$ cat config.mk
export PLATFORM = ihp-sg13g2
export DESIGN_NAME = uart_rx_os16
export DESIGN_NICKNAME = d
export VERILOG_FILES = /design/src/rtl/uart_rx_os16.sv
export SDC_FILE = /design/constraint.sdc
export NUM_CORES = 1
export LEC_CHECK = 0
export ABC_AREA = 1
export BUFFER_PORTS_ARGS = -buffer_cell sg13g2_buf_4
export CAP_MARGIN = 10
export CELL_PAD_IN_SITES_DETAIL_PLACEMENT = 0
export CELL_PAD_IN_SITES_GLOBAL_PLACEMENT = 1
export CORE_MARGIN = 20
export CORE_UTILIZATION = 25
export CTS_BUF_LIST = sg13g2_buf_4
export CTS_CLUSTER_DIAMETER = 150
export DETAILED_ROUTE_END_ITERATION = 8
export GPL_TIMING_DRIVEN = 0
export PLACE_DENSITY = 0.48
export SYNTH_ARGS = -nofsm -noshare
export SYNTH_HDL_FRONTEND = slang
export SYNTH_SLANG_ARGS = --single-unit
$ cat constraint.sdc
create_clock -name high_clk_in -period 1.1 [get_ports high_clk_in]
set_input_delay 0.22 -clock high_clk_in [delete_from_list [all_inputs] [get_ports high_clk_in]]
set_output_delay 0.22 -clock high_clk_in [all_outputs]
set_load 0.05 [all_outputs]
$ cat src/rtl/uart_rx_os16.sv
// uart_rx_os16 -- 8N1 UART receiver using an internal 16x oversampling tick.
// Recovers bytes from the asynchronous rx_in line and presents each one on
// data_out together with a single-cycle data_valid strobe. A low stop bit
// raises a single-cycle frame_error and parks the receiver in BREAK until the
// line returns high, so a line held low cannot retrigger reception.
module uart_rx_os16 #(
  parameter int HIGH_CLK = 50_000_000,
  parameter int BAUD_CLK = 115_200
) (
  input  logic       high_clk_in,
  input  logic       reset_n,
  input  logic       enable,
  input  logic       rx_in,
  output logic [7:0] data_out,
  output logic       data_valid,
  output logic       frame_error,
  output logic       busy
);

  // Oversampling tick divider: one tick every TICK_DIV+1 clocks.
  localparam int TICK_DIV = HIGH_CLK / (16 * BAUD_CLK) - 1;
  localparam int TICK_W   = (TICK_DIV > 0) ? $clog2(TICK_DIV + 1) : 1;
  localparam logic [TICK_W-1:0] TICK_MAX = TICK_W'(TICK_DIV);

  typedef enum logic [2:0] {
    ST_IDLE,
    ST_START,
    ST_DATA,
    ST_STOP,
    ST_BREAK
  } state_t;

  logic [1:0]        sync_q;
  logic              rx_s;
  logic [TICK_W-1:0] tick_cnt;
  logic              tick;

  state_t            state_q,   state_nxt;
  logic [3:0]        os_cnt_q,  os_cnt_nxt;
  logic [2:0]        bit_idx_q, bit_idx_nxt;
  logic [7:0]        shift_q,   shift_nxt;
  logic [7:0]        data_nxt;
  logic              valid_nxt;
  logic              ferr_nxt;
  logic              busy_nxt;

  // Two-flop synchronizer for the asynchronous serial line.
  // NOTE: sequential state uses non-blocking assignments so every flop samples
  // the pre-edge value of its neighbours; blocking here would collapse the
  // two stages into one.
  always_ff @(posedge high_clk_in or negedge reset_n) begin
    if (!reset_n) begin
      sync_q <= 2'b11;  // reset to the idle level so release is not a start edge
    end else begin
      sync_q <= {sync_q[0], rx_in};
    end
  end

  assign rx_s = sync_q[1];

  // Free-running 16x tick divider, held at zero while disabled.
  always_ff @(posedge high_clk_in or negedge reset_n) begin
    if (!reset_n) begin
      tick_cnt <= '0;
    end else if (!enable || (tick_cnt == TICK_MAX)) begin
      tick_cnt <= '0;
    end else begin
      tick_cnt <= tick_cnt + TICK_W'(1);
    end
  end

  assign tick = enable && (tick_cnt == TICK_MAX);

  // Next-state and output decode for the receive FSM.
  // NOTE: every variable written here is given a default first; a path that
  // leaves one unassigned would otherwise infer a latch.
  always_comb begin
    state_nxt   = state_q;
    os_cnt_nxt  = os_cnt_q;
    bit_idx_nxt = bit_idx_q;
    shift_nxt   = shift_q;
    data_nxt    = data_out;
    valid_nxt   = 1'b0;
    ferr_nxt    = 1'b0;

    if (!enable) begin
      // Disabling discards any partial frame silently.
      state_nxt   = ST_IDLE;
      os_cnt_nxt  = '0;
      bit_idx_nxt = '0;
    end else if (tick) begin
      case (state_q)
        ST_IDLE: begin
          if (!rx_s) begin
            state_nxt  = ST_START;
            os_cnt_nxt = '0;
          end
        end

        ST_START: begin
          if (os_cnt_q == 4'd7) begin
            // Mid start bit: a line that is high again was only a glitch.
            if (!rx_s) begin
              state_nxt   = ST_DATA;
              os_cnt_nxt  = '0;
              bit_idx_nxt = '0;
            end else begin
              state_nxt = ST_IDLE;
            end
          end else begin
            os_cnt_nxt = os_cnt_q + 4'd1;
          end
        end

        ST_DATA: begin
          // os_cnt wraps 15 -> 0, so each data bit is sampled 16 ticks apart.
          os_cnt_nxt = os_cnt_q + 4'd1;
          if (os_cnt_q == 4'd15) begin
            shift_nxt   = {rx_s, shift_q[7:1]};  // LSB arrives first
            bit_idx_nxt = bit_idx_q + 3'd1;
            if (bit_idx_q == 3'd7) begin
              state_nxt  = ST_STOP;
              os_cnt_nxt = '0;
            end
          end
        end

        ST_STOP: begin
          if (os_cnt_q == 4'd15) begin
            if (rx_s) begin
              data_nxt  = shift_q;
              valid_nxt = 1'b1;
              state_nxt = ST_IDLE;
            end else begin
              ferr_nxt  = 1'b1;
              state_nxt = ST_BREAK;
            end
          end else begin
            os_cnt_nxt = os_cnt_q + 4'd1;
          end
        end

        ST_BREAK: begin
          if (rx_s) begin
            state_nxt = ST_IDLE;
          end
        end

        default: begin
          state_nxt = ST_IDLE;
        end
      endcase
    end

    busy_nxt = (state_nxt != ST_IDLE);
  end

  // FSM state, datapath and registered outputs.
  always_ff @(posedge high_clk_in or negedge reset_n) begin
    if (!reset_n) begin
      state_q     <= ST_IDLE;
      os_cnt_q    <= '0;
      bit_idx_q   <= '0;
      shift_q     <= '0;
      data_out    <= 8'h00;
      data_valid  <= 1'b0;
      frame_error <= 1'b0;
      busy        <= 1'b0;
    end else begin
      state_q     <= state_nxt;
      os_cnt_q    <= os_cnt_nxt;
      bit_idx_q   <= bit_idx_nxt;
      shift_q     <= shift_nxt;
      data_out    <= data_nxt;
      data_valid  <= valid_nxt;
      frame_error <= ferr_nxt;
      busy        <= busy_nxt;
    end
  end

endmodule

==> results of run 1 <==
## worst max-delay path by stage
stage	endpoint	slack [ns]	startpoint	cells after the start
finish	shift_q[6]	0.04	tick_cnt[1]	9
global route	data_out[0]	-0.05	os_cnt_q[0]	8
CTS	data_out[5]	-0.02	os_cnt_q[1]	8
detailed placement	shift_q[5]	-0.35	enable	9
global placement	shift_q[6]	-0.15	enable	8
floorplan	data_out[0]	0.14	os_cnt_q[0]	8
## metal layers
layer   GRT usage  vias to the layer above  routed length (microns)
Metal1          -                      797                        -
Metal4          0                        0                       41
Metal2     0.0924                      618                     3250
Metal5          0                        -                        0
Metal3     0.0590                       14                     2510
## final cells by class
type	instances	share of cell area
plain buffers	2	0.0120
clock buffers	9	0.0333
multi-input cells	132	0.300
clock inverters	4	0.00555
flip-flops and latches	36	0.453
inverters	29	0.0448
repair buffers	51	0.151
## per-stage QoR
stage | std cells | setup WS, ns
2_1_floorplan | 199 | 0.141
3_3_place_gp | 213 | -0.148
3_5_place_dp | 221 | -0.355
4_1_cts | 254 | -0.0160
5_1_grt | 263 | -0.0520
6_report | 263 | 0.0385
## cell usage in the layout (no fill, tap or decap), types with 7 or more instances in the layout
master,Yosys,layout
buf_1,0,26
buf_2,0,7
buf_4,1,23
dfrbpq_1,36,28
dfrbpq_2,0,8
inv_1,24,27
nand2_1,44,41
nand2_2,6,9
nand3_1,16,16
nor2_1,18,14
nor2_2,4,8
o21ai_1,22,22
## power by group through the flow
stage	Clock [mW]	Sequential, mW	Combinational, mW
final	0.634	1.79	0.0669
after global routing	0.717	1.79	0.0772
after CTS	0.664	1.79	0.0665
after detailed placement	0	1.81	0.0652
after global placement	0	1.81	0.0604
after floorplan	0	1.81	0.0266
## state kept, by name (all words and copies together) (netlist names)
| register | flops |
|---|---|
| busy | 1 |
| data_out | 8 |
| frame_error | 1 |
| os_cnt_q | 4 |
| bit_idx_q | 3 |
| data_valid | 1 |
| sync_q | 2 |
| shift_q | 8 |
| state_q | 3 |
| tick_cnt | 5 |
## kinds of logic after synthesis
family                 count (synthesis)  synth area share
AOI/OAI and AO/OA                     28            0.0818
buffers and inverters                 31            0.0672
DFF                                   36             0.568
and+or+nand+nor                      104             0.283
## what timing repair did
item                       4_1_cts  5_1_grt
pin swaps                        9       15
setup buffers                   20       12
setup endpoints to repair       25       25
cloned                           0        0
resized for setup               22       18
==> run_results.csv, run 1 <==
group,metric,value,unit
outcome,status,"finished, final reports clean",
routing,drtIter0Drc,60,
clock_network,cts_tree,"done",
floorplan,die_h,151,microns
synth,yosysSeqAreaShare,0.568,
clock_network,clockBufferDepth,2,
setup_path,path_cells,"nand3_1 -> nor3_2 -> buf_2 -> inv_4 -> nor2_2 -> buf_8 -> buf_16 -> nand2_2 -> o21ai_1",
power,switchingPower,377,uW
routing,routed_wl,5800,microns
power,cellPowerDensity,635,nW/um^2
routing,drc,0,
clock_network,clock_latency,0.23,ns
synth,ys_types,20,
sta,fmax,942,MHz
sta,finalHoldViolations,0,
synth,synthTopCellsByArea,"dfrbpq_1, nand2_1, o21ai_1",
setup_path,timing.rr.end,"shift_q[6]",
grt,grt_overflow,0,
synth,synthTopCellsByCount,"nand2_1, dfrbpq_1, inv_1, o21ai_1, nor2_1",
synth,yosys_warnings,1,
power,finalPower,2.49,mW
setup_path,rrSetupSlack,0.04,ns
layout,n_antenna_cell,0,
layout,seq_area,1780,sq um
layout,fin_nets,265,
synth,synth_top_cell_by_area,"dfrbpq_1",
clock_network,root_buffer,"buf_4",
placed_design,place_hpwl,4050,microns
layout,multi_input_area,1180,sq um
setup_path,critPathRequiredTime,1.19,ns
setup_path,path_buf_inv,4,
run,cap_violations,0,
grt,track_usage,0.0369,
sta,final.setup.tns,0,ns
setup_path,r2r-start,"tick_cnt[1]",
layout,n_fill_cell,804,
layout,design_area,3920,sq um
synth,synth_top_area_frac,0.568,
setup_path,critPathKind,"reg2reg",
floorplan,start_util,0.265,
synth,ys_ff_latch,36,
grt,grt_max_degree,9,
synth,synth_cells,199,
grt,grt_pass1_vias,1534,
worst_hold_path,min_path_type,"in2reg",
setup_path,crit_fanout,8,
sta,slew_headroom,0.908,
routing,vias,1429,
placed_design,place_congestion,0.474,
power,intPower,2.11,mW
floorplan,rows,28,
floorplan,dieArea,22900,sq um
setup_path,start_kind,"flop",
sta,drv_fanout,0,
power,p_sw_frac,0.151,
setup_path,rr_worst_depth,9,
routing,drt_pass1_iterations,4,
worst_hold_path,worstHoldPathCells,2,
floorplan,ios,15,
sta,skew,0.00658,ns
synth,syn_avg_cell_area,15.6,sq um
clock_network,clock_sinks,36,
clock_network,htreeDepth,3,
sta,finalCritPeriodShare,0.965,
sta,fin_crit,1.06,ns
grt,grt_pass1_wl,9440,microns
synth,syn_nets,203,
routing,ant_nets,0,
power,comb_power_share,0.027,
layout,final_util,0.334,
clock_network,numCtsBuffers,9,
setup_path,crit_family,"simple AND/OR/NAND/NOR gates",
power,p_leak,502,nW
grt,antenna_found_initial,0,
setup_path,end_kind,"flop",
floorplan,die_w,151,microns
power,power.share.sequential,0.719,
setup_path,critPathMaxStageDelay,0.20,ns
sta,setup_viol_count_final,0,
routing,wl_per_cell,22.1,microns
placed_design,dpl_cell_area,3370,sq um
layout,area_growth,26.4,%
worst_hold_path,hold_end,"sync_q[0]",
floorplan,core-area,11700,sq um
sta,rsz0062_at_grt,"true",
placed_design,portBuffers,14,
synth,yosysMostFrequentCell,"nand2_1",
worst_hold_path,hold_start,"rx_in",
sta,fin_hold_ws,0.111,ns
power,power_frac_clock,0.254,
layout,drive_above_1_share,0.278,
routing,routed_via_density,5.43,
power,ir_worst_vdd,9.89,mV
clock_network,postCtsHoldBufs,0,
setup_path,arrival,1.16,ns
synth,syn_area,3100,sq um
sta,drv_slew,0,
synth,synth-main-ff-cell,"dfrbpq_1",
sta,tightestPinTransition,0.230,ns
setup_path,critPathSlowestCell,"dfrbpq_2",
clock_network,path_clk_slew,0.04,ns
floorplan,taps,0,
No activity file was read; power rests on OpenSTA's default activity.
==> run 2: changes to the inputs <==
--- a/config.mk
+++ b/config.mk
@@ -11,12 +11,13 @@
 export CELL_PAD_IN_SITES_DETAIL_PLACEMENT = 0
 export CELL_PAD_IN_SITES_GLOBAL_PLACEMENT = 1
 export CORE_MARGIN = 20
-export CORE_UTILIZATION = 25
+export CORE_UTILIZATION = 30
 export CTS_BUF_LIST = sg13g2_buf_4
 export CTS_CLUSTER_DIAMETER = 150
+export CTS_CLUSTER_SIZE = 5
 export DETAILED_ROUTE_END_ITERATION = 8
 export GPL_TIMING_DRIVEN = 0
-export PLACE_DENSITY = 0.48
+export PLACE_DENSITY = 0.58
 export SYNTH_ARGS = -nofsm -noshare
 export SYNTH_HDL_FRONTEND = slang
 export SYNTH_SLANG_ARGS = --single-unit
==> constraint.sdc (replaced) <==
create_clock -name high_clk_in -period 0.85 [get_ports high_clk_in]
set_input_delay 0.17 -clock high_clk_in [delete_from_list [all_inputs] [get_ports high_clk_in]]
set_output_delay 0.17 -clock high_clk_in [all_outputs]
set_load 0.05 [all_outputs]
==> run 2 against run 1 <==
Effect of this change:
- the run now ends with setup timing unresolved
- non-clock buffer count grew 7
- sequential cell count is the same
- clock skew grew 0.0010 ns
- first-iteration DRC count shrank 37%
- power grew 30%
- combinational power grew 34%
- routed wire length grew 2.7%
- largest power group unchanged
==> run_results.csv, run 2 (synthesis gave the netlist of run 1 again) <==
group,metric,value,unit
clock_network,root_buffer,"buf_4",
floorplan,die_h,142,microns
routing,drc,0,
power,p_sw_frac,0.150,
grt,grt_overflow,0,
floorplan,dieArea,20100,sq um
grt,track_usage,0.0423,
sta,rsz0062_at_grt,"true",
worst_hold_path,min_path_type,"in2reg",
sta,setup_viol_count_final,29,
layout,design_area,4040,sq um
layout,final_cell_mix,"nand2_1, buf_1, dfrbpq_1",
setup_path,end_kind,"flop",
routing,routed_via_density,5.41,
clock_network,cts_tree,"done",
sta,final.setup.tns,-5.86,ns
clock_network,clock_sinks,36,
floorplan,start_util,0.312,
sta,finalHoldViolations,0,
grt,antenna_found_initial,0,
setup_path,critPathSlowestCell,"dfrbpq_2",
routing,dr_wl_metal3,2600,microns
grt,grt_max_degree,9,
clock_network,clock_latency,0.23,ns
layout,n_antenna_cell,0,
clock_network,postCtsHoldBufs,0,
placed_design,dpl_cell_area,3390,sq um
routing,drtIter0Drc,38,
clock_network,path_clk_slew,0.05,ns
floorplan,core-area,9950,sq um
power,p_leak,386,nW
placed_design,place_congestion,0.468,
layout,fin_nets,272,
setup_path,critPathMaxStageDelay,0.19,ns
layout,final_util,0.406,
power,power.share.sequential,0.718,
setup_path,critPathRequiredTime,0.94,ns
routing,routed_wl,5960,microns
sta,setup_ws,-0.247,ns
setup_path,path_cells,"nand3_1 -> nor3_2 -> buf_1 -> inv_2 -> nor2_2 -> buf_4 -> nand2_1 -> o21ai_1",
layout,drive_above_1_share,0.335,
sta,skew,0.00760,ns
clock_network,numCtsBuffers,9,
sta,drv_slew,0,
sta,fin_hold_ws,0.0570,ns
routing,metal2Wirelength,3230,microns
grt,grt_pass1_vias,1536,
power,power_frac_clock,0.254,
routing,ant_nets,0,
sta,fin_crit,1.10,ns
run,cap_violations,0,
setup_path,arrival,1.18,ns
setup_path,start_kind,"flop",
floorplan,die_w,142,microns
setup_path,critPathKind,"reg2reg",
placed_design,place_hpwl,3880,microns
power,intPower,2.74,mW
routing,drt_pass1_iterations,4,
outcome,status,"complete, but fails checks",
routing,vias,1471,
layout,area_growth,30.2,%
power,comb_power_share,0.028,
outcome,violations,"setup timing",
power,cellPowerDensity,799,nW/um^2
floorplan,ios,15,
sta,finalCritPeriodShare,1.29,
grt,grt_pass1_wl,9220,microns
sta,drv_fanout,0,
placed_design,post-place-ws,-0.513,ns
placed_design,portBuffers,14,
floorplan,rows,26,
clock_network,htreeDepth,3,
sta,fmax,912,MHz
layout,final_common_cell,"nand2_1",
layout,top_regs,"data_out: 8 flops, shift_q: 8 flops, tick_cnt: 5 flops",
sta,tightestPinTransition,0.246,ns
power,ir_worst_vdd,10.8,mV
floorplan,taps,0,
clock_network,clockBufferDepth,2,
power,switchingPower,486,uW
routing,metal4_length,129,microns
setup_path,crit_fanout,6,
routing,wl_per_cell,21.9,microns
sta,slew_headroom,0.902,
[run 2: changes by cell type in the layout (fill, tap and decap cells not counted), moves of 2 or more]
cell / before / now
a21oi_1: 6 / 3
a21oi_2: 0 / 3
buf_1: 26 / 29
buf_2: 7 / 10
buf_4: 23 / 25
inv_2: 4 / 7
nand2_1: 41 / 38
nand2_2: 9 / 12
nor2_1: 14 / 11
nor2_2: 8 / 11
[run 2: timing repair]
action / 4_1_cts / 5_1_grt
pin swaps: 9 / 27
gates cloned: 0 / 0
endpoints found under the setup margin: 34 / 34
setup buffers: 27 / 11
resized for setup: 20 / 33
[run 2: path summary, 6_finish.rpt]
check                      slack, ns     endpoint  cells past startpoint         from
setup reg to reg               -0.25   shift_q[7]                      8  tick_cnt[4]
max in group asynchronous       0.10  data_out[1]                      4      reset_n
setup / recovery               -0.25   shift_q[7]                      8  tick_cnt[4]
hold / removal                  0.06    sync_q[0]                      2        rx_in
min in group asynchronous       0.32  os_cnt_q[1]                      2      reset_n
hold reg to reg                 0.21    sync_q[1]                      0    sync_q[0]
[run 2: area by class of cell]
type                       instances  area [sq um]
buffer                             2          47.2
clock buffer                       9           131
sequential                        36          1780
inverter                          29           181
fill                             646          5910
multi-input combinational        132          1220
timing repair buffer              58           648
clock inverter                     6          32.7
[run 2: stage by stage]
| step | power, mW | cells |
|---|---|---|
| finish | 3.23 | 272 |
| global route | 3.34 | 272 |
| CTS | 3.26 | 264 |
| detailed placement | 2.43 | 222 |
| global placement | 2.42 | 213 |
| floorplan | 2.38 | 199 |
[run 2: power by group through the flow]
stage | Clock, mW | Combinational (mW) | Sequential (mW)
6_report | 0.821 | 0.0898 | 2.32
2_1_floorplan | 0 | 0.0343 | 2.34
3_3_place_gp | 0 | 0.0753 | 2.34
5_1_grt | 0.924 | 0.101 | 2.32
3_5_place_dp | 0 | 0.0825 | 2.34
4_1_cts | 0.854 | 0.0866 | 2.32
[run 2: layer usage]
layer	vias up	track usage	part of all wire
Metal2	642	0.106	0.54
Metal1	804	-	-
Metal4	0	0.00118	0.022
Metal3	25	0.0670	0.44
Metal5	-	0	0
[run 2: worst max-delay path: cells and delay by family (launching register included)]
family          cells  cell delay [ns]
compound gates      1             0.05
simple gates        4             0.43
buf+inv             3             0.29
flops               1             0.19
==> run 3: changes to the inputs <==
--- a/config.mk
+++ b/config.mk
@@ -17,7 +17,7 @@
 export CTS_CLUSTER_SIZE = 5
 export DETAILED_ROUTE_END_ITERATION = 8
 export GPL_TIMING_DRIVEN = 0
-export PLACE_DENSITY = 0.58
+export PLACE_DENSITY = 0.56
 export SYNTH_ARGS = -nofsm -noshare
 export SYNTH_HDL_FRONTEND = slang
 export SYNTH_SLANG_ARGS = --single-unit
==> constraint.sdc (replaced) <==
create_clock -name high_clk_in -period 1.4 [get_ports high_clk_in]
set_input_delay 0.28 -clock high_clk_in [delete_from_list [all_inputs] [get_ports high_clk_in]]
set_output_delay 0.28 -clock high_clk_in [all_outputs]
set_load 0.05 [all_outputs]
==> run 3 against run 2 <==
Effect of this change:
- the flow now finishes without violations
- die area stayed put
- clock-buffer cell count stayed put
- clock power is 38% lower
- register-to-register slack better by 0.37 ns
- routed wire length is 11% lower
- sequential power is 39% lower
- largest cell class unchanged
- largest power group unchanged
- highest routed layer unchanged
==> run_results.csv, run 3 (synthesis gave the netlist of run 1 again) <==
group,metric,value,unit
sta,setup_viol_count_final,0,
clock_network,numCtsBuffers,9,
layout,fin_nets,243,
power,p_sw_frac,0.154,
routing,dr_wl_metal3,2470,microns
setup_path,critPathMaxStageDelay,0.25,ns
sta,rsz0062_at_grt,"false",
layout,final_cell_mix,"nand2_1, dfrbpq_1, inv_1",
routing,routed_via_density,5.59,
grt,antenna_found_initial,0,
floorplan,rows,26,
clock_network,root_buffer,"buf_4",
setup_path,critPathSlowestCell,"dfrbpq_1",
routing,routed_wl,5300,microns
routing,metal2Wirelength,2800,microns
routing,wl_per_cell,22.0,microns
power,p_leak,411,nW
setup_path,path_cells,"nand2_2 -> nor2b_2 -> nand2_2 -> nor2_2 -> inv_2 -> nor2_2 -> buf_8 -> buf_2 -> nand2_2 -> o21ai_1",
placed_design,place_hpwl,3830,microns
setup_path,path_buf_inv,3,
routing,vias,1346,
power,intPower,1.66,mW
setup_path,startpoint,"os_cnt_q[0]",
setup_path,timing.rr.end,"shift_q[6]",
sta,finalCritPeriodShare,0.911,
grt,grt_overflow,0,
placed_design,portBuffers,14,
sta,finalHoldViolations,0,
floorplan,taps,0,
power,comb_power_share,0.025,
setup_path,crit_end,"shift_q[6]",
placed_design,dpl_cell_area,3370,sq um
clock_network,clockBufferDepth,2,
setup_path,r2r-start,"os_cnt_q[0]",
sta,fmax,784,MHz
routing,metal4_length,25,microns
power,power.share.sequential,0.717,
clock_network,path_clk_slew,0.05,ns
routing,drtIter0Drc,34,
clock_network,htreeDepth,3,
layout,n_antenna_cell,0,
layout,n_fill_cell,663,
floorplan,dieArea,20100,sq um
grt,track_usage,0.0394,
grt,grt_max_degree,9,
sta,drv_fanout,0,
sta,skew,0.00669,ns
clock_network,cts_tree,"done",
sta,fin_hold_ws,0.170,ns
setup_path,arrival,1.37,ns
setup_path,crit_family,"simple AND/OR/NAND/NOR gates",
floorplan,die_w,142,microns
grt,grt_pass1_vias,1398,
sta,slew_headroom,0.898,
worst_hold_path,hold_start,"rx_in",
layout,area_growth,15.1,%
power,power_frac_clock,0.258,
outcome,status,"finished, final reports clean",
clock_network,clock_sinks,36,
sta,fin_crit,1.28,ns
placed_design,place_congestion,0.468,
worst_hold_path,min_path_type,"in2reg",
floorplan,ios,15,
run,cap_violations,0,
routing,drc,0,
setup_path,critPathRequiredTime,1.49,ns
floorplan,start_util,0.312,
floorplan,die_h,142,microns
grt,grt_pass1_wl,8440,microns
layout,design_area,3570,sq um
sta,drv_slew,0,
routing,drt_pass1_iterations,4,
setup_path,crit_fanout,8,
routing,ant_nets,0,
setup_path,cp.depth,10,
setup_path,start_kind,"flop",
layout,drive_above_1_share,0.187,
setup_path,end_kind,"flop",
layout,top_regs,"data_out: 8 flops, shift_q: 8 flops, tick_cnt: 5 flops",
setup_path,cpMostUsedCell,"nand2_2",
setup_path,critPathKind,"reg2reg",
power,cellPowerDensity,548,nW/um^2
setup_path,rrSetupSlack,0.12,ns
power,ir_worst_vdd,4.97,mV
sta,tightestPinTransition,0.256,ns
clock_network,postCtsHoldBufs,0,
clock_network,clock_latency,0.23,ns
power,switchingPower,301,uW
setup_path,rr_worst_depth,10,
layout,final_util,0.359,
layout,final_common_cell,"nand2_1",
floorplan,core-area,9950,sq um
==> run 3: cell count changes in the layout (fill, tap and decap cells not counted), moves of 3 or more <==
cell      delta
nand2_2      -6
a21oi_1      +3
inv_2        -3
nor3_1       +3
dfrbpq_1     +9
dfrbpq_2     -9
nor2_2       -7
buf_2        -8
nand2_1      +6
a21oi_2      -3
nor3_2       -3
buf_1       -16
nor2_1       +7
==> run 3: how the worst min path moves through the flow <==
stage / to / slack, ns / depth (start not counted)
6_report: sync_q[0] / 0.17 / 2
5_1_grt: sync_q[0] / 0.14 / 2
3_5_place_dp: sync_q[1] / 0.18 / 0
3_3_place_gp: sync_q[1] / 0.18 / 0
2_1_floorplan: sync_q[1] / 0.18 / 0
4_1_cts: sync_q[0] / 0.15 / 2
==> run 3: repair_timing <==
action,CTS,global route
resized for setup,0,2
setup buffers,0,7
setup endpoints to repair,0,12
==> run 3: metal layers <==
layer	GRT usage	share of wire	up-vias
Metal1	-	-	743
Metal2	0.0900	0.53	596
Metal4	0	0.0047	0
Metal3	0.0699	0.47	7
Metal5	0	0	-
==> run 3: final cells by class <==
cell class                      count  area, sq um  share of cell area
Sequential cell                    36         1760               0.494
Multi-Input combinational cell    132         1130               0.317
Timing Repair Buffer               29          316              0.0884
Inverter                           29          171              0.0477
Clock buffer                        9          131              0.0366
Buffer                              2         38.1              0.0107
Clock inverter                      4         21.8             0.00609
==> run 3: through the flow <==
stage | power (mW) | setup WS [ns] | instances | setup TNS, ns
detailed placement | 1.47 | -0.110 | 221 | -0.586
CTS | 1.99 | 0.0271 | 234 | 0
finish | 1.96 | 0.125 | 241 | 0
global placement | 1.47 | 0.0995 | 213 | 0
global route | 2.03 | 0.000688 | 241 | 0
floorplan | 1.44 | 0.410 | 199 | 0
==> run 3: power by group through the flow <==
| stage | Sequential, mW | Clock [mW] | Combinational (mW) |
|---|---|---|---|
| after floorplan | 1.42 | 0 | 0.0209 |
| after global placement | 1.42 | 0 | 0.0464 |
| after detailed placement | 1.42 | 0 | 0.0500 |
| after CTS | 1.40 | 0.531 | 0.0505 |
| after global routing | 1.40 | 0.570 | 0.0564 |
| final | 1.41 | 0.505 | 0.0491 |
